This design was run with a modified .lib file in place of the original IHP SG13G2 PDK's. Gate delays, capacitances and power were changed (see the excerpt below), so these are not the results of the original IHP SG13G2. The PDK's .lef, .gds and wire RC files are unchanged.

$ cat config.mk
export PLATFORM = ihp-sg13g2
export DESIGN_NAME = prefetcher_queue_flat
export DESIGN_NICKNAME = d
export VERILOG_FILES = /design/src/rtl/prefetcher_queue_if.sv /design/src/rtl/prefetcher_queue.sv /design/src/flat_wrapper.sv
export SDC_FILE = /design/constraint.sdc
export NUM_CORES = 1
export LEC_CHECK = 0
export BUFFER_PORTS_ARGS = -buffer_cell sg13g2_buf_4
export CAP_MARGIN = 20
export CELL_PAD_IN_SITES_DETAIL_PLACEMENT = 0
export CELL_PAD_IN_SITES_GLOBAL_PLACEMENT = 1
export CORE_MARGIN = 30
export CORE_UTILIZATION = 45
export CTS_BUF_LIST = sg13g2_buf_2 sg13g2_buf_4 sg13g2_buf_8
export CTS_CLUSTER_DIAMETER = 120
export DETAILED_ROUTE_END_ITERATION = 8
export HOLD_SLACK_MARGIN = 0.06
export LIB_FILES = /design/modified/sg13g2_stdcell_typ_1p20V_25C.lib
export PLACE_DENSITY_LB_ADDON = 0.25
export REMOVE_ABC_BUFFERS = 1
export SYNTH_ARGS = -nofsm -noshare
export SYNTH_HDL_FRONTEND = slang
export SYNTH_SLANG_ARGS = --single-unit
$ cat constraint.sdc
create_clock -name clk -period 0.8 [get_ports clk]
set_input_delay 0.16 -clock clk [delete_from_list [all_inputs] [get_ports clk]]
set_output_delay 0.16 -clock clk [all_outputs]
set_load 0.03 [all_outputs]
$ cat src/rtl/prefetcher_queue_if.sv
// Bus bundle between the prefetch queue, the serial bus controller and the decoder.
// master = prefetcher side, slave = controller/decoder side.
`ifndef TX_CMD_BITS
`define TX_CMD_BITS 4
`endif
`ifndef TX_HEADER_READ_16
`define TX_HEADER_READ_16 4'h3
`endif

interface prefetcher_queue_if #(
   parameter int IO_BITS        = 2,
   parameter int PAYLOAD_CYCLES = 8
);
   localparam int WORD_BITS = IO_BITS * PAYLOAD_CYCLES;
   localparam int CNT_BITS  = $clog2(PAYLOAD_CYCLES) + 1;

   logic [WORD_BITS-1:0]    inst;
   logic                    inst_valid;
   logic                    inst_done;
   logic [WORD_BITS-1:0]    head_pc;
   logic                    jump_valid;
   logic [WORD_BITS-1:0]    jump_addr;
   logic                    tx_command_valid;
   logic [`TX_CMD_BITS-1:0] tx_command;
   logic                    tx_command_started;
   logic [IO_BITS-1:0]      tx_data;
   logic                    tx_data_next;
   logic [CNT_BITS-1:0]     tx_counter;
   logic                    rx_data_valid;
   logic [IO_BITS-1:0]      rx_pins;
   logic                    rx_done;

   modport master (
      output inst, inst_valid, head_pc, tx_command_valid, tx_command, tx_data,
      input  inst_done, jump_valid, jump_addr, tx_command_started, tx_data_next,
             tx_counter, rx_data_valid, rx_pins, rx_done
   );

   modport slave (
      input  inst, inst_valid, head_pc, tx_command_valid, tx_command, tx_data,
      output inst_done, jump_valid, jump_addr, tx_command_started, tx_data_next,
             tx_counter, rx_data_valid, rx_pins, rx_done
   );
endinterface

$ cat src/rtl/prefetcher_queue.sv
// Credit-limited serial instruction prefetch FIFO with jump redirect; words already
// requested before a jump are counted in discard and dropped when they arrive.
`ifndef TX_CMD_BITS
`define TX_CMD_BITS 4
`endif
`ifndef TX_HEADER_READ_16
`define TX_HEADER_READ_16 4'h3
`endif

module prefetcher_queue #(
   parameter int          IO_BITS        = 2,
   parameter int          PAYLOAD_CYCLES = 8,
   parameter int          DEPTH          = 4,
   parameter int unsigned RESET_PC       = 0
) (
   input  logic               clk,
   input  logic               reset,
   prefetcher_queue_if.master bus
);
   localparam int WORD_BITS = IO_BITS * PAYLOAD_CYCLES;
   localparam int CW        = $clog2(DEPTH + 1);
   localparam int PW        = (DEPTH > 1) ? $clog2(DEPTH) : 1;
   localparam logic [WORD_BITS-1:0] PC_STEP  = WORD_BITS'(2);
   localparam logic [WORD_BITS-1:0] PC_RESET = WORD_BITS'(RESET_PC);

   logic [CW-1:0]        occ_q, occ_d, inflight_q, inflight_d, discard_q, discard_d;
   logic [PW-1:0]        head_ptr_q, head_ptr_d, tail_ptr_q, tail_ptr_d;
   logic [WORD_BITS-1:0] fetch_pc_q, fetch_pc_d, head_pc_q, head_pc_d;
   logic [WORD_BITS-1:0] addr_sr_q, addr_sr_d, rx_sr_q, rx_sr_d;
   logic [WORD_BITS-1:0] mem_q [DEPTH];
   logic                 push, pop, credit_ok, queue_valid;

   // Pointers wrap at DEPTH, which need not be a power of two.
   function automatic logic [PW-1:0] ptr_inc(input logic [PW-1:0] p);
      return (p == PW'(DEPTH - 1)) ? '0 : p + PW'(1);
   endfunction

   always_comb begin
      credit_ok   = ({1'b0, occ_q} + {1'b0, inflight_q}) < (CW+1)'(DEPTH);
      queue_valid = (occ_q != '0) && !reset;
      bus.tx_command_valid = credit_ok && !bus.jump_valid && !reset;
      bus.tx_command       = `TX_HEADER_READ_16;
      bus.tx_data          = addr_sr_q[IO_BITS-1:0];
      bus.inst_valid       = queue_valid;
      bus.inst             = queue_valid ? mem_q[head_ptr_q] : '0;
      bus.head_pc          = head_pc_q;
   end

   always_comb begin
      pop  = bus.inst_done && (occ_q != '0) && !bus.jump_valid;
      push = bus.rx_done && (discard_q == '0) && !bus.jump_valid;

      addr_sr_d  = addr_sr_q;
      fetch_pc_d = fetch_pc_q;
      rx_sr_d    = rx_sr_q;
      head_ptr_d = head_ptr_q;
      tail_ptr_d = tail_ptr_q;
      head_pc_d  = head_pc_q;
      discard_d  = discard_q;
      inflight_d = inflight_q + CW'(bus.tx_command_started) - CW'(bus.rx_done);
      occ_d      = occ_q + CW'(push) - CW'(pop);

      if (bus.tx_command_started) begin
         addr_sr_d  = fetch_pc_q;
         fetch_pc_d = fetch_pc_q + PC_STEP;
      end else if (bus.tx_data_next) begin
         addr_sr_d = addr_sr_q >> IO_BITS;
      end

      if (bus.rx_data_valid)
         rx_sr_d = {bus.rx_pins, rx_sr_q[WORD_BITS-1:IO_BITS]};

      if (push) tail_ptr_d = ptr_inc(tail_ptr_q);
      if (pop) begin
         head_ptr_d = ptr_inc(head_ptr_q);
         head_pc_d  = head_pc_q + PC_STEP;
      end

      if (bus.rx_done && (discard_q != '0))
         discard_d = discard_q - CW'(1);

      // Redirect: everything still in flight after this cycle becomes stale.
      if (bus.jump_valid) begin
         occ_d      = '0;
         head_ptr_d = '0;
         tail_ptr_d = '0;
         fetch_pc_d = {bus.jump_addr[WORD_BITS-1:1], 1'b0};
         head_pc_d  = {bus.jump_addr[WORD_BITS-1:1], 1'b0};
         discard_d  = inflight_d;
      end
   end

   always_ff @(posedge clk) begin
      if (reset) begin
         occ_q      <= '0;
         inflight_q <= '0;
         discard_q  <= '0;
         head_ptr_q <= '0;
         tail_ptr_q <= '0;
         fetch_pc_q <= PC_RESET;
         head_pc_q  <= PC_RESET;
         addr_sr_q  <= '0;
      end else begin
         occ_q      <= occ_d;
         inflight_q <= inflight_d;
         discard_q  <= discard_d;
         head_ptr_q <= head_ptr_d;
         tail_ptr_q <= tail_ptr_d;
         fetch_pc_q <= fetch_pc_d;
         head_pc_q  <= head_pc_d;
         addr_sr_q  <= addr_sr_d;
      end
   end

   always_ff @(posedge clk) begin
      if (push) mem_q[tail_ptr_q] <= rx_sr_q;
      rx_sr_q <= rx_sr_d;
   end
endmodule

$ cat src/flat_wrapper.sv
// flat-port wrapper written by rule: the top's interface ports become plain ports
module prefetcher_queue_flat 
#(
   parameter int          IO_BITS        = 2,
   parameter int          PAYLOAD_CYCLES = 8,
   parameter int          DEPTH          = 4,
   parameter int unsigned RESET_PC       = 0
)
  (clk, reset, bus_inst, bus_inst_valid, bus_head_pc, bus_tx_command_valid, bus_tx_command, bus_tx_data, bus_inst_done, bus_jump_valid, bus_jump_addr, bus_tx_command_started, bus_tx_data_next, bus_tx_counter, bus_rx_data_valid, bus_rx_pins, bus_rx_done);
  prefetcher_queue_if #(.IO_BITS(IO_BITS), .PAYLOAD_CYCLES(PAYLOAD_CYCLES)) bus_i ();
  input  logic clk;
  input  logic reset;
  output wire logic [$bits(bus_i.inst)-1:0] bus_inst;
  output wire logic [$bits(bus_i.inst_valid)-1:0] bus_inst_valid;
  output wire logic [$bits(bus_i.head_pc)-1:0] bus_head_pc;
  output wire logic [$bits(bus_i.tx_command_valid)-1:0] bus_tx_command_valid;
  output wire logic [$bits(bus_i.tx_command)-1:0] bus_tx_command;
  output wire logic [$bits(bus_i.tx_data)-1:0] bus_tx_data;
  input wire logic [$bits(bus_i.inst_done)-1:0] bus_inst_done;
  input wire logic [$bits(bus_i.jump_valid)-1:0] bus_jump_valid;
  input wire logic [$bits(bus_i.jump_addr)-1:0] bus_jump_addr;
  input wire logic [$bits(bus_i.tx_command_started)-1:0] bus_tx_command_started;
  input wire logic [$bits(bus_i.tx_data_next)-1:0] bus_tx_data_next;
  input wire logic [$bits(bus_i.tx_counter)-1:0] bus_tx_counter;
  input wire logic [$bits(bus_i.rx_data_valid)-1:0] bus_rx_data_valid;
  input wire logic [$bits(bus_i.rx_pins)-1:0] bus_rx_pins;
  input wire logic [$bits(bus_i.rx_done)-1:0] bus_rx_done;
  assign bus_inst = bus_i.inst;
  assign bus_inst_valid = bus_i.inst_valid;
  assign bus_head_pc = bus_i.head_pc;
  assign bus_tx_command_valid = bus_i.tx_command_valid;
  assign bus_tx_command = bus_i.tx_command;
  assign bus_tx_data = bus_i.tx_data;
  assign bus_i.inst_done = bus_inst_done;
  assign bus_i.jump_valid = bus_jump_valid;
  assign bus_i.jump_addr = bus_jump_addr;
  assign bus_i.tx_command_started = bus_tx_command_started;
  assign bus_i.tx_data_next = bus_tx_data_next;
  assign bus_i.tx_counter = bus_tx_counter;
  assign bus_i.rx_data_valid = bus_rx_data_valid;
  assign bus_i.rx_pins = bus_rx_pins;
  assign bus_i.rx_done = bus_rx_done;
  prefetcher_queue #(.IO_BITS(IO_BITS), .PAYLOAD_CYCLES(PAYLOAD_CYCLES), .DEPTH(DEPTH), .RESET_PC(RESET_PC)) u_core (.clk(clk), .reset(reset), .bus(bus_i));
endmodule
$ cat ihp-sg13g2_excerpts/config.mk
# Some lines of ihp-sg13g2/config.mk
# A value set with ?= is a default, which the design's own settings replace.
export DONT_USE_CELLS += \
sg13g2_lgcp_1 \
sg13g2_sighold \
sg13g2_slgcp_1 \
sg13g2_dfrbp_2
export CORE_MARGIN ?= 17.5
export PLACE_DENSITY ?= 0.65
export MIN_ROUTING_LAYER    ?= Metal2
export MAX_ROUTING_LAYER    ?= Metal5
$ cat ihp-sg13g2_excerpts/tech.lef
# Some lines of ihp-sg13g2/lef/sg13g2_tech.lef
LAYER Metal2
  TYPE ROUTING ;
  DIRECTION VERTICAL ;
  PITCH 0.48 ;
  WIDTH 0.20 ;
END Metal2
LAYER Metal3
  TYPE ROUTING ;
  DIRECTION HORIZONTAL ;
  PITCH 0.42 ;
  WIDTH 0.20 ;
END Metal3
LAYER Metal4
  TYPE ROUTING ;
  DIRECTION VERTICAL ;
  PITCH 0.48 ;
  WIDTH 0.20 ;
END Metal4
LAYER Metal5
  TYPE ROUTING ;
  DIRECTION HORIZONTAL ;
  PITCH 0.42 ;
  WIDTH 0.20 ;
END Metal5
# Some lines of ihp-sg13g2/lef/sg13g2_stdcell.lef
SITE CoreSite
  CLASS CORE ;
  SIZE 0.48 BY 3.78 ;
END CoreSite
$ cat ihp-sg13g2_excerpts/setRC.tcl
# Some lines of ihp-sg13g2/setRC.tcl
# kohm/um and pF/um, for estimates until the routed wires are extracted.
set_layer_rc -layer Metal2 -resistance 2.53519E-03 -capacitance 1.69121E-04
set_layer_rc -layer Metal3 -resistance 1.54329E-03 -capacitance 1.82832E-04
set_layer_rc -layer Metal4 -resistance 6.31424E-04 -capacitance 1.66454E-04
set_layer_rc -layer Metal5 -resistance 6.84051E-04 -capacitance 8.57431E-05
set_wire_rc -signal -resistance 2.07259E-03 -capacitance 1.73072E-04
set_wire_rc -clock -resistance 2.48603E-03 -capacitance 1.44812E-04
$ cat ihp-sg13g2_excerpts/modified/cells.lib
/* Modified .lib (not the original IHP SG13G2 values) */
/* Excerpt of the modified library that the flow read. It holds, for a selection of cell families,
   the type with the most instances after synthesis of the first run. It also covers part of the
   worst setup path after synthesis of the first run. Some of that path's arcs have their delay
   table, with only the index points near the path's slews and loads. Further tables are examples,
   with their first few index points only. Other cells, attributes and tables are omitted. */
/* /design/modified/sg13g2_stdcell_typ_1p20V_25C.lib (modified) */
library (sg13g2_stdcell_typ_1p20V_25C) {
  delay_model : table_lookup;
  capacitive_load_unit (1,pf);
  leakage_power_unit : "1pW";
  time_unit : "1ns";
  voltage_unit : "1V";
  nom_voltage : 1.2;
  power_lut_template (POWER_7x7ds1) {
    variable_1 : input_transition_time;
    variable_2 : total_output_net_capacitance;
  }
  lu_table_template (TIMING_DELAY_7x7ds1) {
    variable_1 : input_net_transition;
    variable_2 : total_output_net_capacitance;
  }
  power_lut_template (passive_POWER_7x1ds1) {
    variable_1 : input_transition_time;
  }
  cell (sg13g2_a21oi_1) {
    area : 9.072;
    cell_leakage_power : 119.056;
    pin (Y) {
      direction : "output";
      function : "!((A1*A2)+B1)";
      timing () {
        related_pin : "A1";
        timing_sense : negative_unate;
        timing_type : combinational;
        cell_rise (TIMING_DELAY_7x7ds1) {
          index_1 ("0.0186, 0.0966");
          index_2 ("0.001, 0.0234, 0.039");
          values ( \
            "0.0375282, 0.142962, 0.214989", \
            "0.0581182, 0.16893, 0.241295" \
          );
        }
      }
      internal_power () {
        related_pin : "B1";
        rise_power (POWER_7x7ds1) {
          index_1 ("0.0186, 0.0966, 0.174");
          index_2 ("0.001, 0.0234");
          values ( \
            "0.00207249, 0.002486", \
            "0.00201756, 0.00225601", \
            "0.00215988, 0.00218527" \
          );
        }
      }
    }
    pin (A1) {
      direction : "input";
      capacitance : 0.00220016;
      rise_capacitance : 0.00217972;
      fall_capacitance : 0.0022206;
    }
    pin (A2) {
      direction : "input";
      capacitance : 0.00222613;
      rise_capacitance : 0.00225995;
      fall_capacitance : 0.00219231;
    }
    pin (B1) {
      direction : "input";
      capacitance : 0.00210115;
      rise_capacitance : 0.00215262;
      fall_capacitance : 0.00204969;
    }
  }
  cell (sg13g2_and2_1) {
    area : 9.072;
    cell_leakage_power : 121.097;
    pin (X) {
      direction : "output";
      function : "(A*B)";
      timing () {
        related_pin : "A";
        timing_sense : positive_unate;
        timing_type : combinational;
        cell_rise (TIMING_DELAY_7x7ds1) {
          index_1 ("0.0186, 0.0966, 0.174");
          index_2 ("0.001, 0.0234, 0.039");
          values ( \
            "0.0417674, 0.0851017, 0.112635", \
            "0.0620469, 0.105994, 0.133479", \
            "0.0753549, 0.119823, 0.14745" \
          );
        }
      }
    }
    pin (A) {
      direction : "input";
      capacitance : 0.00200862;
      rise_capacitance : 0.00201005;
      fall_capacitance : 0.00200718;
    }
    pin (B) {
      direction : "input";
      capacitance : 0.00200353;
      rise_capacitance : 0.00204571;
      fall_capacitance : 0.00196136;
    }
  }
  cell (sg13g2_buf_1) {
    area : 7.2576;
    cell_leakage_power : 121.349;
    pin (X) {
      direction : "output";
      function : "A";
      timing () {
        related_pin : "A";
        timing_sense : positive_unate;
        timing_type : combinational;
        cell_rise (TIMING_DELAY_7x7ds1) {
          index_1 ("0.0186, 0.0966, 0.174");
          index_2 ("0.001, 0.0234, 0.039");
          values ( \
            "0.0357846, 0.0830268, 0.114402", \
            "0.0597415, 0.107444, 0.13887", \
            "0.0747274, 0.122961, 0.154327" \
          );
        }
      }
    }
    pin (A) {
      direction : "input";
      capacitance : 0.00192388;
      rise_capacitance : 0.00194882;
      fall_capacitance : 0.00189894;
    }
  }
  cell (sg13g2_dfrbpq_1) {
    area : 48.9888;
    cell_leakage_power : 536.042;
    pin (Q) {
      direction : "output";
      function : "IQ";
      timing () {
        related_pin : "CLK";
        timing_sense : non_unate;
        timing_type : rising_edge;
        cell_rise (TIMING_DELAY_7x7ds1) {
          index_1 ("0.0186, 0.0966");
          index_2 ("0.001, 0.0234, 0.039");
          values ( \
            "0.118797, 0.168383, 0.201303", \
            "0.147351, 0.197374, 0.230382" \
          );
        }
      }
    }
    pin (CLK) {
      direction : "input";
      capacitance : 0.00199417;
      rise_capacitance : 0.00213793;
      fall_capacitance : 0.00182645;
      internal_power () {
        rise_power (passive_POWER_7x1ds1) {
          index_1 ("0.0186, 0.0966, 0.174");
          values ( \
            "0.0123724, 0.0119398, 0.0119693" \
          );
        }
      }
    }
    pin (D) {
      direction : "input";
      capacitance : 0.00102213;
      rise_capacitance : 0.00101486;
      fall_capacitance : 0.0010294;
    }
    pin (RESET_B) {
      direction : "input";
      capacitance : 0.0036624;
      rise_capacitance : 0.00366954;
      fall_capacitance : 0.00365643;
    }
    ff (IQ,IQN) {
      clear : "RESET_B'";
      clocked_on : "CLK";
      next_state : "D";
    }
  }
  cell (sg13g2_inv_1) {
    area : 5.4432;
    cell_leakage_power : 69.3035;
    pin (Y) {
      direction : "output";
      function : "!(A)";
      timing () {
        related_pin : "A";
        timing_sense : negative_unate;
        timing_type : combinational;
        cell_rise (TIMING_DELAY_7x7ds1) {
          index_1 ("0.0186, 0.0966");
          index_2 ("0.0234, 0.039, 0.0648");
          values ( \
            "0.08235, 0.124293, 0.19353", \
            "0.123558, 0.167172, 0.236632" \
          );
        }
      }
    }
    pin (A) {
      direction : "input";
      capacitance : 0.00189252;
      rise_capacitance : 0.00192667;
      fall_capacitance : 0.00185837;
    }
  }
  cell (sg13g2_mux2_1) {
    area : 18.144;
    cell_leakage_power : 162.584;
    pin (X) {
      direction : "output";
      function : "(!S*A0)+(S*A1)";
      timing () {
        related_pin : "A0";
        timing_sense : positive_unate;
        timing_type : combinational;
        cell_rise (TIMING_DELAY_7x7ds1) {
          index_1 ("0.0186, 0.0966, 0.174");
          index_2 ("0.001, 0.0234, 0.039");
          values ( \
            "0.0528785, 0.100146, 0.129856", \
            "0.0766482, 0.124138, 0.153913", \
            "0.0928234, 0.140911, 0.170782" \
          );
        }
      }
      internal_power () {
        related_pin : "S";
        rise_power (POWER_7x7ds1) {
          index_1 ("0.0186, 0.0966");
          index_2 ("0.001, 0.0234");
          values ( \
            "0.00744295, 0.00775504", \
            "0.00736805, 0.00766432" \
          );
        }
      }
    }
    pin (A0) {
      direction : "input";
      capacitance : 0.00278055;
      rise_capacitance : 0.00282301;
      fall_capacitance : 0.00273808;
    }
    pin (A1) {
      direction : "input";
      capacitance : 0.00288461;
      rise_capacitance : 0.0029269;
      fall_capacitance : 0.00284232;
    }
    pin (S) {
      direction : "input";
      capacitance : 0.00505031;
      rise_capacitance : 0.00509659;
      fall_capacitance : 0.00500403;
    }
  }
  cell (sg13g2_nand2_1) {
    area : 7.2576;
    cell_leakage_power : 83.683;
    pin (Y) {
      direction : "output";
      function : "!(A*B)";
      timing () {
        related_pin : "A";
        timing_sense : negative_unate;
        timing_type : combinational;
        cell_fall (TIMING_DELAY_7x7ds1) {
          index_1 ("0.0186, 0.0966, 0.174");
          index_2 ("0.001, 0.0234, 0.039");
          values ( \
            "0.0189941, 0.0782095, 0.118366", \
            "0.0333467, 0.104327, 0.145012", \
            "0.0414368, 0.126755, 0.17022" \
          );
        }
      }
    }
    pin (A) {
      direction : "input";
      capacitance : 0.00288593;
      rise_capacitance : 0.00292764;
      fall_capacitance : 0.00284422;
    }
    pin (B) {
      direction : "input";
      capacitance : 0.00297812;
      rise_capacitance : 0.00309603;
      fall_capacitance : 0.0028602;
    }
  }
  cell (sg13g2_nor2_1) {
    area : 7.2576;
    cell_leakage_power : 101.167;
    pin (Y) {
      direction : "output";
      function : "!(A+B)";
    }
    pin (A) {
      direction : "input";
      capacitance : 0.00304068;
      rise_capacitance : 0.00301218;
      fall_capacitance : 0.00306918;
    }
    pin (B) {
      direction : "input";
      capacitance : 0.00291906;
      rise_capacitance : 0.00299277;
      fall_capacitance : 0.00284534;
    }
  }
  cell (sg13g2_nor4_1) {
    area : 10.8864;
    pin (Y) {
      direction : "output";
      function : "!(A+B+C+D)";
      timing () {
        related_pin : "C";
        timing_sense : negative_unate;
        timing_type : combinational;
        cell_rise (TIMING_DELAY_7x7ds1) {
          index_1 ("0.0186, 0.0966, 0.174, 0.3294");
          index_2 ("0.0234, 0.039");
          values ( \
            "0.349966, 0.525946", \
            "0.374772, 0.551361", \
            "0.398273, 0.575", \
            "0.445673, 0.624154" \
          );
        }
      }
    }
    pin (A) {
      direction : "input";
      capacitance : 0.00298675;
      rise_capacitance : 0.0029524;
      fall_capacitance : 0.00302109;
    }
    pin (B) {
      direction : "input";
      capacitance : 0.003003;
      rise_capacitance : 0.00299387;
      fall_capacitance : 0.00301212;
    }
    pin (C) {
      direction : "input";
      capacitance : 0.00297233;
      rise_capacitance : 0.00298617;
      fall_capacitance : 0.00295848;
    }
    pin (D) {
      direction : "input";
      capacitance : 0.00283259;
      rise_capacitance : 0.00292446;
      fall_capacitance : 0.00274073;
    }
  }
  cell (sg13g2_o21ai_1) {
    area : 9.072;
    cell_leakage_power : 165.898;
    pin (Y) {
      direction : "output";
      function : "!((A1+A2)*B1)";
      timing () {
        related_pin : "A1";
        timing_sense : negative_unate;
        timing_type : combinational;
        cell_rise (TIMING_DELAY_7x7ds1) {
          index_1 ("0.0186, 0.0966");
          index_2 ("0.001, 0.0234, 0.039");
          values ( \
            "0.0601573, 0.201264, 0.297886", \
            "0.0858135, 0.230429, 0.327305" \
          );
        }
      }
    }
    pin (A1) {
      direction : "input";
      capacitance : 0.0030344;
      rise_capacitance : 0.00311776;
      fall_capacitance : 0.00295103;
    }
    pin (A2) {
      direction : "input";
      capacitance : 0.00300654;
      rise_capacitance : 0.00317479;
      fall_capacitance : 0.00283829;
    }
    pin (B1) {
      direction : "input";
      capacitance : 0.00288867;
      rise_capacitance : 0.00296966;
      fall_capacitance : 0.00280768;
    }
  }
  cell (sg13g2_or2_1) {
    area : 9.072;
    cell_leakage_power : 79.2775;
    pin (X) {
      direction : "output";
      function : "(A+B)";
      timing () {
        related_pin : "A";
        timing_sense : positive_unate;
        timing_type : combinational;
        cell_rise (TIMING_DELAY_7x7ds1) {
          index_1 ("0.0186, 0.0966");
          index_2 ("0.001, 0.0234");
          values ( \
            "0.0434024, 0.0942026", \
            "0.0720184, 0.123222" \
          );
        }
      }
    }
    pin (A) {
      direction : "input";
      capacitance : 0.00170344;
      rise_capacitance : 0.00169692;
      fall_capacitance : 0.00170995;
    }
    pin (B) {
      direction : "input";
      capacitance : 0.00158501;
      rise_capacitance : 0.00162078;
      fall_capacitance : 0.00154924;
    }
  }
  cell (sg13g2_tiehi) {
    area : 7.2576;
    cell_leakage_power : 79.5506;
    pin (L_HI) {
      direction : "output";
      function : "1";
    }
  }
  cell (sg13g2_xnor2_1) {
    area : 14.5152;
    cell_leakage_power : 268.778;
    pin (Y) {
      direction : "output";
      function : "!(A^B)";
      timing () {
        related_pin : "A";
        timing_sense : non_unate;
        timing_type : combinational;
        cell_rise (TIMING_DELAY_7x7ds1) {
          index_1 ("0.0186, 0.0966");
          index_2 ("0.001, 0.0234");
          values ( \
            "0.0473246, 0.162181", \
            "0.0712859, 0.190167" \
          );
        }
      }
    }
    pin (A) {
      direction : "input";
      capacitance : 0.00416012;
      rise_capacitance : 0.00418469;
      fall_capacitance : 0.00413556;
    }
    pin (B) {
      direction : "input";
      capacitance : 0.00376535;
      rise_capacitance : 0.00378111;
      fall_capacitance : 0.00374959;
    }
  }
}
The following results are with the modified .lib, not the original.
# After elaboration in Yosys (flattened, before gate mapping)
# Memory sizes are Yosys's and may differ from the RTL's. A register that Yosys moved wholly into a read port is not among the register bits.
# Index checks and enable logic that the tools add are counted.
[op_classes] n_eq_ne=2 magnitude_cmp=1 n_reduce_logical=18 muxes=15 addsub=10
[op_table] op="16-bit two-way mux" count=7
[op_table] op="16-bit by 2-bit adder with 16-bit output (second input constant)" count=2
[op_table] op="1-bit logical AND" count=8
[op_table] op="2-bit two-way mux" count=4
[op_table] op="2-bit nonzero test" count=4
[op_table] op="3-bit by 1-bit adder with 3-bit output" count=2
[op_table] op="3-bit two-way mux" count=2
[op_table] op="3-bit nonzero test" count=2
[op_table] op="3-bit by 1-bit subtractor with 3-bit output" count=2
[op_table] op="2-bit by 1-bit adder with 2-bit output (second input constant)" count=2
[op_table] op="3-bit by 3-bit adder with 4-bit output" count=1
[op_table] op="2-bit equality test (second input constant)" count=2
[op_table] op="4-bit by 3-bit less-than comparator with 1-bit output (second input constant)" count=1
[op_table] op="3-bit logical NOT" count=1
[op_table] op="3-bit by 1-bit subtractor with 3-bit output (second input constant)" count=1
[op_table] op="1-bit logical NOT" count=2
[op_table] op="1-bit two-way mux" count=2
[op_table] op="2-bit OR reduction" count=1
[word_totals] word_cells=58 register_bits=77 inputBits=30 n_memories=1 ramBits=64
[memory_table] memory="u_core.mem_q" depth=4 word_bits=16 read_ports=1 rd_clocked_by_memory_dff=1 write_ports=1 line="prefetcher_queue.sv:30" source="logic [WORD_BITS-1:0] mem_q [DEPTH];"

# Depth between registers and ports, before layout
# Gate-level depths: netlist of the first run.
[logic_depth] depth_word=5 depth_mapped=8

# Worst setup path before layout of the first run
# No wires, ideal clock.
[synth_path] path_type="input-to-output" from="input port reset" to="output port bus_tx_command_valid" path_slack_ns=-0.194 arrival_ns=0.834 cell_stages=3 path_buffers=0 cell_sequence="inv_1 nand2_1 nor4_1"
[synth_between] elab_chain_cells=2
[synth_lines] element="start: declaration" line="flat_wrapper.sv:12" source="input logic reset;"
[synth_lines] element="1-bit logical NOT" line="prefetcher_queue.sv:41" source="bus.tx_command_valid = credit_ok && !bus.jump_valid && !reset;"
[synth_lines] element="1-bit logical AND" line="prefetcher_queue.sv:41"
[synth_lines] element="end: declaration" line="flat_wrapper.sv:16" source="output wire logic [$bits(bus_i.tx_command_valid)-1:0] bus_tx_command_valid;"
# No other way between the ends.

# Final worst setup path of the first run
[layout_path] from="register u_core.occ_q[1]" to="output port bus_inst[12]"
[layout_between] elab_chain_cells=3
[layout_lines] element="start: declaration" line="prefetcher_queue.sv:26" source="logic [CW-1:0] occ_q, occ_d, inflight_q, inflight_d, discard_q, discard_d;"
[layout_lines] element="start signal: assignment" line="prefetcher_queue.sv:95" source="occ_q <= '0;"
[layout_lines] element="start signal: assignment" line="prefetcher_queue.sv:104" source="occ_q <= occ_d;"
[layout_lines] element="3-bit nonzero test" line="prefetcher_queue.sv:40" source="queue_valid = (occ_q != '0) && !reset;"
[layout_lines] element="1-bit logical AND" line="prefetcher_queue.sv:40"
[layout_lines] element="16-bit two-way mux" line="prefetcher_queue.sv:45" source="bus.inst = queue_valid ? mem_q[head_ptr_q] : '0;"
[layout_lines] element="end: declaration" line="flat_wrapper.sv:13" source="output wire logic [$bits(bus_i.inst)-1:0] bus_inst;"
# No other way between the ends.

# Use of the excerpt's cells after synthesis of the first run
[synth_cells_by_type] cell="dfrbpq_1" count=141 area_um2=6907.4
[synth_cells_by_type] cell="mux2_1" count=84 area_um2=1524.1
[synth_cells_by_type] cell="a21oi_1" count=63 area_um2=571.5
[synth_cells_by_type] cell="buf_1" count=43 area_um2=312.1
[synth_cells_by_type] cell="nor2_1" count=35 area_um2=254.0
[synth_cells_by_type] cell="o21ai_1" count=22 area_um2=199.6
[synth_cells_by_type] cell="and2_1" count=20 area_um2=181.4
[synth_cells_by_type] cell="nand2_1" count=20 area_um2=145.2
[synth_cells_by_type] cell="xnor2_1" count=15 area_um2=217.7
[synth_cells_by_type] cell="inv_1" count=11 area_um2=59.9
[synth_cells_by_type] cell="nor4_1" count=2 area_um2=21.8
[synth_cells_by_type] cell="or2_1" count=1 area_um2=9.1
[synth_cells_by_type] cell="tiehi" count=1 area_um2=7.3
[synth_cells_by_type] cell="other types (20)" count=121 area_um2=1881.5
[synth_cells_by_type] cell="all cells" count=579 area_um2=12292.5

# Cell delays on the worst setup path before layout of the first run
# No wires, ideal clock.
[synth_path_start] path_type="input-to-output" input_arrival_ns=0.1600
[synth_arcs] cell="inv_1" arc="A to Y" edges="fall to rise" in_slew_ns=0.0000 output_load_pF=0.0286 cell_delay_ns=0.0865
[synth_arcs] cell="nand2_1" arc="A to Y" edges="rise to fall" in_slew_ns=0.1164 output_load_pF=0.0312 cell_delay_ns=0.1309
[synth_arcs] cell="nor4_1" arc="C to Y" edges="fall to rise" in_slew_ns=0.1203 output_load_pF=0.0300 cell_delay_ns=0.4567
[synth_path_end] arrival_ns=0.8340 t_required_ns=0.6400 path_slack_ns=-0.1940

The following results are with the modified .lib, not the original.
==> results.toml, run 1 <==
[outcome]
status = "finished with violations"
violations = "fanout limit, setup timing"

[hold_path]
worst_hold_path_type = "input pin to register"

[layout]
finish.net_count = 933
drive_gt1_frac = 0.210
layout_common_cells = "143 x tiehi, 134 x dfrbpq_1, 89 x buf_1, 84 x mux2_1, 67 x buf_8"
antenna_cells = 0
final_common_cell = "tiehi"
final_cell_area_sq_mm = 0.0162
area_growth_syn_to_layout_pct = 32.1

[detailed_routing]
vias = 4847
route.metal4.wl_microns = 483
antenna_left = 0
viasPerCell = 5.30
first_pass_iters = 4
drc = 0
drt_iter0_drc = 201
wl_metal3_mm = 9.45
routed_wl_mm = 22.4
wl_metal2_mm = 12.5
wire_per_inst_microns = 24.5

[place]
io_buffers = 59
dpl_cell_area_sq_mm = 0.0145
place.gp.congestion = 0.499
hpwl_mm = 17.0

[power_and_ir_drop]
ir_drop_v = 0.0247
swShare = 0.158
p_int_mw = 16.6
pwr-share-comb = 0.078
p_leak_nw = 983
seqPwrFrac = 0.641
p_clk_frac = 0.281
netSwitchingPower_mw = 3.10
powerDensity_mw_per_mm2 = 1210

[clock_network]
h-tree-depth = 5
path_clk_slew_ns = 0.02
root_buffer = "buf_8"
cts_buffers = 49
cts_sinks = 141
postCtsHoldBufs = 0
clk_path_buf_depth = 3
tritoncts = "done"
clk_latency_ns = 0.20

[floorplan]
tapCellCount = 0
die-area_sq_mm = 0.0507
initial_core_util = 0.459
dieHeight_microns = 225
io_pins = 70
core_sq_mm = 0.0268
die_x_microns = 225
rows = 43

[worst_setup_path]
reg2regPathDepth = 6
crit_type = "register to output port"
cp-start-kind = "register"
worstPathArrival_ns = 0.72
crit_required_ns = 0.64
critPathMaxFanout = 7
worst_r2r_endpoint = "u_core.bus.head_pc[13]"
timing.rr.start = "u_core.bus.head_pc[9]"
reg2reg_slack_ns = -0.02
end_kind = "output port"
crit_end = "bus_inst[12]"
setup.worst_path.start = "u_core.occ_q[1]"

[yosys]
ys_ff_latch = 141
syn-mean-instance-area_sq_um = 21.2
ys_types = 33
yosysWarningCount = 1
syn_area_sq_mm = 0.0123
yosysSeqAreaShare = 0.562
syn-instance-count = 579

[sta]
worst_pin_slew_ns = 0.219
slew_headroom = 0.913
setup_viol = 19
fin_crit_sh = 1.10
drv_fanout = 1
final_max_slew_viol_count = 0
timing.fmax_mhz = 1130
timing.final.ws_setup_ns = -0.0822
grt_setup_unrepaired = "yes"
finalClockSkew_ns = 0.00558
whs_ns = 0.0970
hold_viol = 0
period_needed_ns = 0.882

[grt]
grt_antenna_before_repair = 0
grt_first_pass_wirelength_mm = 34.9
grt_use_total = 0.0593
grt_pass1_vias = 5160
grt_max_degree = 17
grt_overflow = 0

[run]
cap_violations = 0
-- worst min path at each step --
stage	to	cells after the start	from	slack, ns
after floorplan	u_core.addr_sr_q[1]	1	reset	0.20
after global placement	u_core.mem_q[0][9]	1	u_core.mem_q[0][9]	0.22
after detailed placement	u_core.mem_q[0][6]	1	u_core.mem_q[0][6]	0.22
after CTS	u_core.rx_sr_q[15]	2	bus_rx_pins[1]	0.08
after global routing	u_core.rx_sr_q[15]	2	bus_rx_pins[1]	0.07
final	u_core.rx_sr_q[15]	2	bus_rx_pins[1]	0.1
-- power by group through the flow --
stage / clock (mW) / sequential, mW / combinational (mW)
6_report: 5.53 / 12.6 / 1.54
5_1_grt: 6.00 / 12.7 / 1.71
4_1_cts: 5.62 / 12.6 / 1.51
3_5_place_dp: 0 / 12.7 / 1.48
3_3_place_gp: 0 / 12.6 / 1.45
2_1_floorplan: 0 / 12.6 / 0.962
-- logic make-up (layout without fill, tap and decap cells) --
kind of cell	Yosys count	in the layout	share of synthesized area
and+or+nand+nor	146	146	0.108
DFF	141	141	0.562
muxes	100	100	0.174
AOI/OAI and AO/OA	94	94	0.0719
buffers and inverters	69	260	0.0514
xor gates and xnor gates	27	27	0.0319
other	2	146	0.00118
-- sequential cells by signal, summed over array words and instances, names as in the netlist, named ones only --
| register | cells |
|---|---|
| u_core.occ_q | 3 |
| u_core.discard_q | 3 |
| u_core.bus.head_pc | 15 |
| u_core.mem_q | 64 |
| u_core.addr_sr_q | 16 |
| u_core.rx_sr_q | 16 |
| u_core.head_ptr_q | 2 |
| u_core.fetch_pc_q | 15 |
| u_core.tail_ptr_q | 2 |
| u_core.inflight_q | 3 |
-- area by class of cell --
type	instances	area [sq um]
fill	1370	10500
sequential	141	6920
multi-input combinational	367	4800
timing repair buffer	187	2120
clock buffer	62	1270
tie	146	1060
inverter	11	59.9
-- worst max-delay path, stage by stage, from the launching register on --
cell and delay, ns:
dfrbpq_2 0.14, nor3_2 0.11, nor2_2 0.05, buf_8 0.06, buf_2 0.06, and2_1 0.04, buf_4 0.06
-- cells in the mapped netlist, drive strengths merged --
cell type | n | area (sq um)
or2 | 1 | 9.07
dfrbpq | 141 | 6910
o21ai | 22 | 200
xnor2 | 15 | 218
and2 | 20 | 181
nand2 | 20 | 145
a22oi | 2 | 21.7
buf | 58 | 572
inv | 11 | 59.9
nor4 | 4 | 65.3
mux4 | 16 | 610
nor2 | 43 | 341
a21o | 6 | 76.2
nand4 | 11 | 120
and3 | 2 | 25.4
nand3b | 2 | 25.4
a221oi | 1 | 14.5
a21oi | 63 | 572
tielo | 1 | 7.26
mux2 | 84 | 1520
nand2b | 15 | 142
tiehi | 1 | 7.26
nor2b | 8 | 72.6
xor2 | 12 | 174
nor3 | 8 | 94.3
nand3 | 12 | 109
-- layer usage --
| layer | GRT usage | part of all wire |
|---|---|---|
| Metal2 | 0.150 | 0.56 |
| Metal3 | 0.0917 | 0.42 |
| Metal5 | 0 | 0 |
| Metal4 | 0.00153 | 0.022 |
-- through the flow --
step	cells	total power [mW]	setup TNS, ns	util	worst slack, ns
6_report	914	19.7	-1.28	0.607	-0.0822
5_1_grt	914	20.4	-3.73	0.607	-0.157
4_1_cts	906	19.8	-1.93	0.595	-0.126
3_5_place_dp	836	14.2	-3.24	0.542	-0.106
3_3_place_gp	836	14.1	-1.32	0.542	-0.0499
2_1_floorplan	665	13.5	-26.09	-	-0.924
-- timing repair --
item,in CTS,in global routing
gates resized for setup,19,43
setup buffers,10,10
setup endpoints to repair,42,95
hold endpoints to repair,0,0
pin swaps,6,13
No activity file was read; power rests on OpenSTA's default activity.
==> run 2, diff against run 1 <==
- CORE_UTILIZATION: 45 -> 44
- CTS_BUF_LIST: sg13g2_buf_2 sg13g2_buf_4 sg13g2_buf_8 -> sg13g2_buf_4 sg13g2_buf_8 sg13g2_buf_16
- GPL_ROUTABILITY_DRIVEN: unset -> 1
The following results are with the modified .lib, not the original.
==> results.toml, run 2 (synthesis gave the netlist of run 1 again) <==
[sta]
hold_viol = 0
whs_ns = 0.0839
drv_fanout = 1
grt_setup_unrepaired = "yes"
finalSetupTns_ns = -2.33
period_needed_ns = 0.950
timing.final.ws_setup_ns = -0.150
setup_viol = 18
timing.fmax_mhz = 1050
final_max_slew_viol_count = 0
worst_pin_slew_ns = 0.183
fin_crit_sh = 1.19
slew_headroom = 0.927
finalClockSkew_ns = 0.00350

[worst_setup_path]
timing.rr.start = "u_core.occ_q[1]"
setup.worst_path.start = "u_core.occ_q[1]"
crit_type = "register to output port"
critical-path-max-stage-delay_ns = 0.14
end_kind = "output port"
cp_slowest_cell = "dfrbpq_2"
worstPathCellList = "nor3_2 > nor2_2 > buf_8 > buf_8 > and2_1 > buf_8"
cp_common_cell = "buf_8"
worstPathArrival_ns = 0.79
crit_required_ns = 0.64
critPathMaxFanout = 4
cp-start-kind = "register"

[floorplan]
core_sq_mm = 0.0277
initial_core_util = 0.444
io_pins = 70
die-area_sq_mm = 0.0516
die_x_microns = 227
rows = 44
tapCellCount = 0
dieHeight_microns = 227

[power_and_ir_drop]
p_leak_nw = 1050
p_total_mw = 20.7
powerDensity_mw_per_mm2 = 1250
ir_drop_v = 0.0145

[place]
place.gp.congestion = 0.505
hpwl_mm = 16.8
io_buffers = 59
dpl_cell_area_sq_mm = 0.0145
pre_cts_ws_ns = -0.0441
dpl.cell_count = 835

[layout]
drive_gt1_frac = 0.198
num-fill-cells = 1403
top_register = "u_core.mem_q"
final_cell_area_sq_mm = 0.0165
finish.net_count = 932
layout_common_cells = "143 x tiehi, 134 x dfrbpq_1, 84 x mux2_1, 79 x buf_1"
final_cells = 913
multi_input_comb_area_sq_mm = 0.00477
antenna_cells = 0
final_common_cell = "tiehi"
largest_register_ffs = 64
post-route-util = 0.597
area_growth_syn_to_layout_pct = 34.6
top_regs = "u_core.mem_q x64, u_core.addr_sr_q x16, u_core.rx_sr_q x16"
seq_area_sq_mm = 0.00692

[detailed_routing]
viasPerCell = 5.20
first_pass_iters = 4
vias = 4750
routed_wl_mm = 22.3
antenna_left = 0
drc = 0
drt_iter0_drc = 197
wire_per_inst_microns = 24.5

[clock_network]
clk_path_buf_depth = 3
clk_latency_ns = 0.23
path_clk_slew_ns = 0.02
cts_sinks = 141
h-tree-depth = 5
root_buffer = "buf_8"
cts_buffers = 49
tritoncts = "done"

[run]
cap_violations = 0

[grt]
grt_pass1_vias = 5116
grt_first_pass_wirelength_mm = 34.8
grt_overflow = 0
grt_use_total = 0.0587
grt_max_degree = 17
grt_antenna_before_repair = 0

[outcome]
violations = "fanout limit, setup timing"
status = "finished with violations"

[hold_path]
worst_hold_path_type = "input pin to register"
hp-start = "bus_rx_data_valid"
run 2: cell count changes in the layout (fill, tap and decap cells not counted), sizes merged:
cell	delta
buf	-16
inv	+13
dlygate4sd3	+2
run 2: per-layer routing:
layer | vias up | global-route usage | wire (microns)
Metal1 | 2642 | - | -
Metal2 | 2062 | 0.150 | 12700
Metal3 | 46 | 0.0906 | 9350
Metal4 | 0 | 0 | 311
Metal5 | - | 0 | 0
run 2: cell type report:
type | count | area share
clock buffers | 49 | 0.0909
clock inverters | 13 | 0.00428
inverters | 11 | 0.00362
multi-input cells | 367 | 0.289
flip-flops and latches | 141 | 0.418
tie cells | 146 | 0.0640
repair buffers | 186 | 0.130
run 2: path summary, 6_finish.rpt:
path	to	slack [ns]	cells past startpoint
setup / recovery	bus_inst[3]	-0.15	6
hold / removal	u_core.rx_sr_q[8]	0.08	2
setup reg to reg	u_core.occ_q[0]	0.01	6
hold reg to reg	u_core.mem_q[0][8]	0.22	1
run 2: what timing repair did:
item	4_1_cts	5_1_grt
endpoints found under the hold margin	2	0
setup buffers	6	11
pin swaps	5	11
endpoints found under the setup margin	33	98
hold buffers	2	0
gates resized for setup	22	35
run 2: report_power, final:
part | internal, mW | total (mW) | switching [mW]
Clock | 4.41 | 6.57 | 2.16
Combinational | 0.899 | 1.54 | 0.642
Sequential | 12.2 | 12.6 | 0.466
Total | 17.5 | 20.7 | 3.27
run 2: worst max-delay path: cells and delay by family (launching register included):
family	cells	cell delay, ns
buffers and inverters	3	0.18
flip-flops	1	0.14
AND/OR/NAND/NOR	3	0.24
==> run 3, diff against run 2 <==
==> constraint.sdc (replaced) <==
create_clock -name clk -period 0.8 [get_ports clk]
set_input_delay 0.08 -clock clk [delete_from_list [all_inputs] [get_ports clk]]
set_output_delay 0.08 -clock clk [all_outputs]
set_load 0.03 [all_outputs]
The following results are with the modified .lib, not the original.
==> results.toml, run 3 (synthesis gave the netlist of run 1 again) <==
[worst_setup_path]
cp-start-kind = "register"
crit_type = "register to output port"
reg2regPathDepth = 7
reg2reg_slack_ns = 0
worstPathArrival_ns = 0.81
critPathMaxFanout = 6
timing.rr.start = "u_core.discard_q[0]"
end_kind = "output port"
worst_r2r_endpoint = "u_core.mem_q[2][14]"
crit_required_ns = 0.72

[layout]
largest_register_ffs = 64
final_common_cell = "tiehi"
final_cells = 907
top_regs = "u_core.mem_q x64, u_core.addr_sr_q x16, u_core.rx_sr_q x16"
area_growth_syn_to_layout_pct = 34.6
finish.net_count = 926
antenna_cells = 0
post-route-util = 0.597
top_register = "u_core.mem_q"
drive_gt1_frac = 0.189
layout_common_cells = "143 x tiehi, 136 x dfrbpq_1, 84 x mux2_1, 71 x buf_1"

[detailed_routing]
first_pass_iters = 4
routed_wl_mm = 22.6
drt_iter0_drc = 139
viasPerCell = 5.27
vias = 4784
antenna_left = 0
wire_per_inst_microns = 24.9
drc = 0

[grt]
grt_use_total = 0.0600
grt_first_pass_wirelength_mm = 35.4
grt_antenna_before_repair = 0
grt_pass1_vias = 5201
grt_max_degree = 17
grt_overflow = 0

[sta]
period_needed_ns = 0.892
worst_pin_slew_ns = 0.186
final_max_slew_viol_count = 0
timing.final.ws_setup_ns = -0.0917
setup_viol = 17
finalClockSkew_ns = 0.00730
hold_viol = 0
whs_ns = 0.0583
fin_crit_sh = 1.11
grt_setup_unrepaired = "yes"
slew_headroom = 0.926
timing.fmax_mhz = 1120
drv_fanout = 1

[place]
pre_cts_ws_ns = -0.0469
place.gp.congestion = 0.507
io_buffers = 59
hpwl_mm = 16.8
dpl.cell_count = 812

[hold_path]
worst_hold_path_type = "input pin to register"
min_path_cells = 3
holdPathEnd = "u_core.fetch_pc_q[1]"
hp-start = "bus_jump_addr[1]"

[power_and_ir_drop]
p_leak_nw = 1040
powerDensity_mw_per_mm2 = 1260
ir_drop_v = 0.0171

[clock_network]
cts_buffers = 49
clk_path_buf_depth = 3
h-tree-depth = 5
tritoncts = "done"
root_buffer = "buf_8"
path_clk_slew_ns = 0.02
clk_latency_ns = 0.24
cts_sinks = 141

[floorplan]
tapCellCount = 0
die-area_sq_mm = 0.0516
io_pins = 70
initial_core_util = 0.444
rows = 44
die_x_microns = 227
dieHeight_microns = 227
core_sq_mm = 0.0277

[outcome]
status = "finished with violations"
violations = "fanout limit, setup timing"

[run]
cap_violations = 0
run 3: cell types whose count changed in the layout (fill, tap and decap cells not counted):
| cell | previous run | this run |
|---|---|---|
| dlygate4sd3_1 | 2 | 16 |
| buf_1 | 79 | 71 |
| buf_8 | 51 | 44 |
| buf_2 | 25 | 19 |
| and2_1 | 20 | 17 |
| and2_2 | 0 | 3 |
| dfrbpq_1 | 134 | 136 |
| dfrbpq_2 | 7 | 5 |
| buf_16 | 16 | 17 |
| nor2b_1 | 8 | 7 |
| nor2b_2 | 0 | 1 |
run 3: worst max path at each step:
stage / end / cells after the start / startpoint / slack [ns]
finish: bus_tx_command_valid / 5 / u_core.occ_q[1] / -0.09
global route: bus_tx_command_valid / 5 / u_core.occ_q[1] / -0.14
CTS: bus_inst[4] / 6 / u_core.occ_q[1] / -0.08
detailed placement: bus_inst[1] / 5 / u_core.occ_q[2] / -0.05
global placement: bus_inst[12] / 5 / u_core.occ_q[2] / -0.03
floorplan: u_core.mem_q[0][0] / 4 / bus_jump_valid / -0.84
run 3: layout make-up:
type | instances | area [sq um]
flip-flops and latches | 141 | 6920
clock inverters | 13 | 70.8
repair buffers | 180 | 2150
fillers | 1417 | 11200
tie cells | 146 | 1060
multi-input cells | 367 | 4780
clock buffers | 49 | 1500
inverters | 11 | 59.9
run 3: critical path, stage by stage (launching register included):
cell      delay [ns]
dfrbpq_1        0.14
buf_2           0.07
nor2_1          0.09
nor2_2          0.06
nor4_2          0.12
buf_4           0.10
run 3: per-stage QoR:
step,area (sq um),setup TNS (ns),power [mW]
final,16500,-0.641,20.8
after global routing,16500,-2.64,21.5
after CTS,16300,-1.12,20.8
after detailed placement,14300,-0.583,14.1
after global placement,14300,-0.254,14.1
after floorplan,12800,-22.73,13.5
run 3: timing repair:
action | 4_1_cts | 5_1_grt
gates resized for setup | 26 | 29
hold buffers | 16 | 0
pin swaps | 8 | 13
setup endpoints to repair | 34 | 94
setup buffers | 4 | 15
endpoints found under the hold margin | 28 | 0
run 3: report_power, final:
group	internal, mW	switching (mW)	total (mW)
Clock	4.41	2.20	6.61
Combinational	0.896	0.643	1.54
Sequential	12.2	0.480	12.6
Total	17.5	3.32	20.8
run 3: metal layers:
layer / vias up / wire, microns / GRT usage
Metal5: - / 0 / 0
Metal4: 0 / 132 / 0
Metal3: 28 / 9710 / 0.0961
Metal2: 2120 / 12800 / 0.149
Metal1: 2636 / - / -
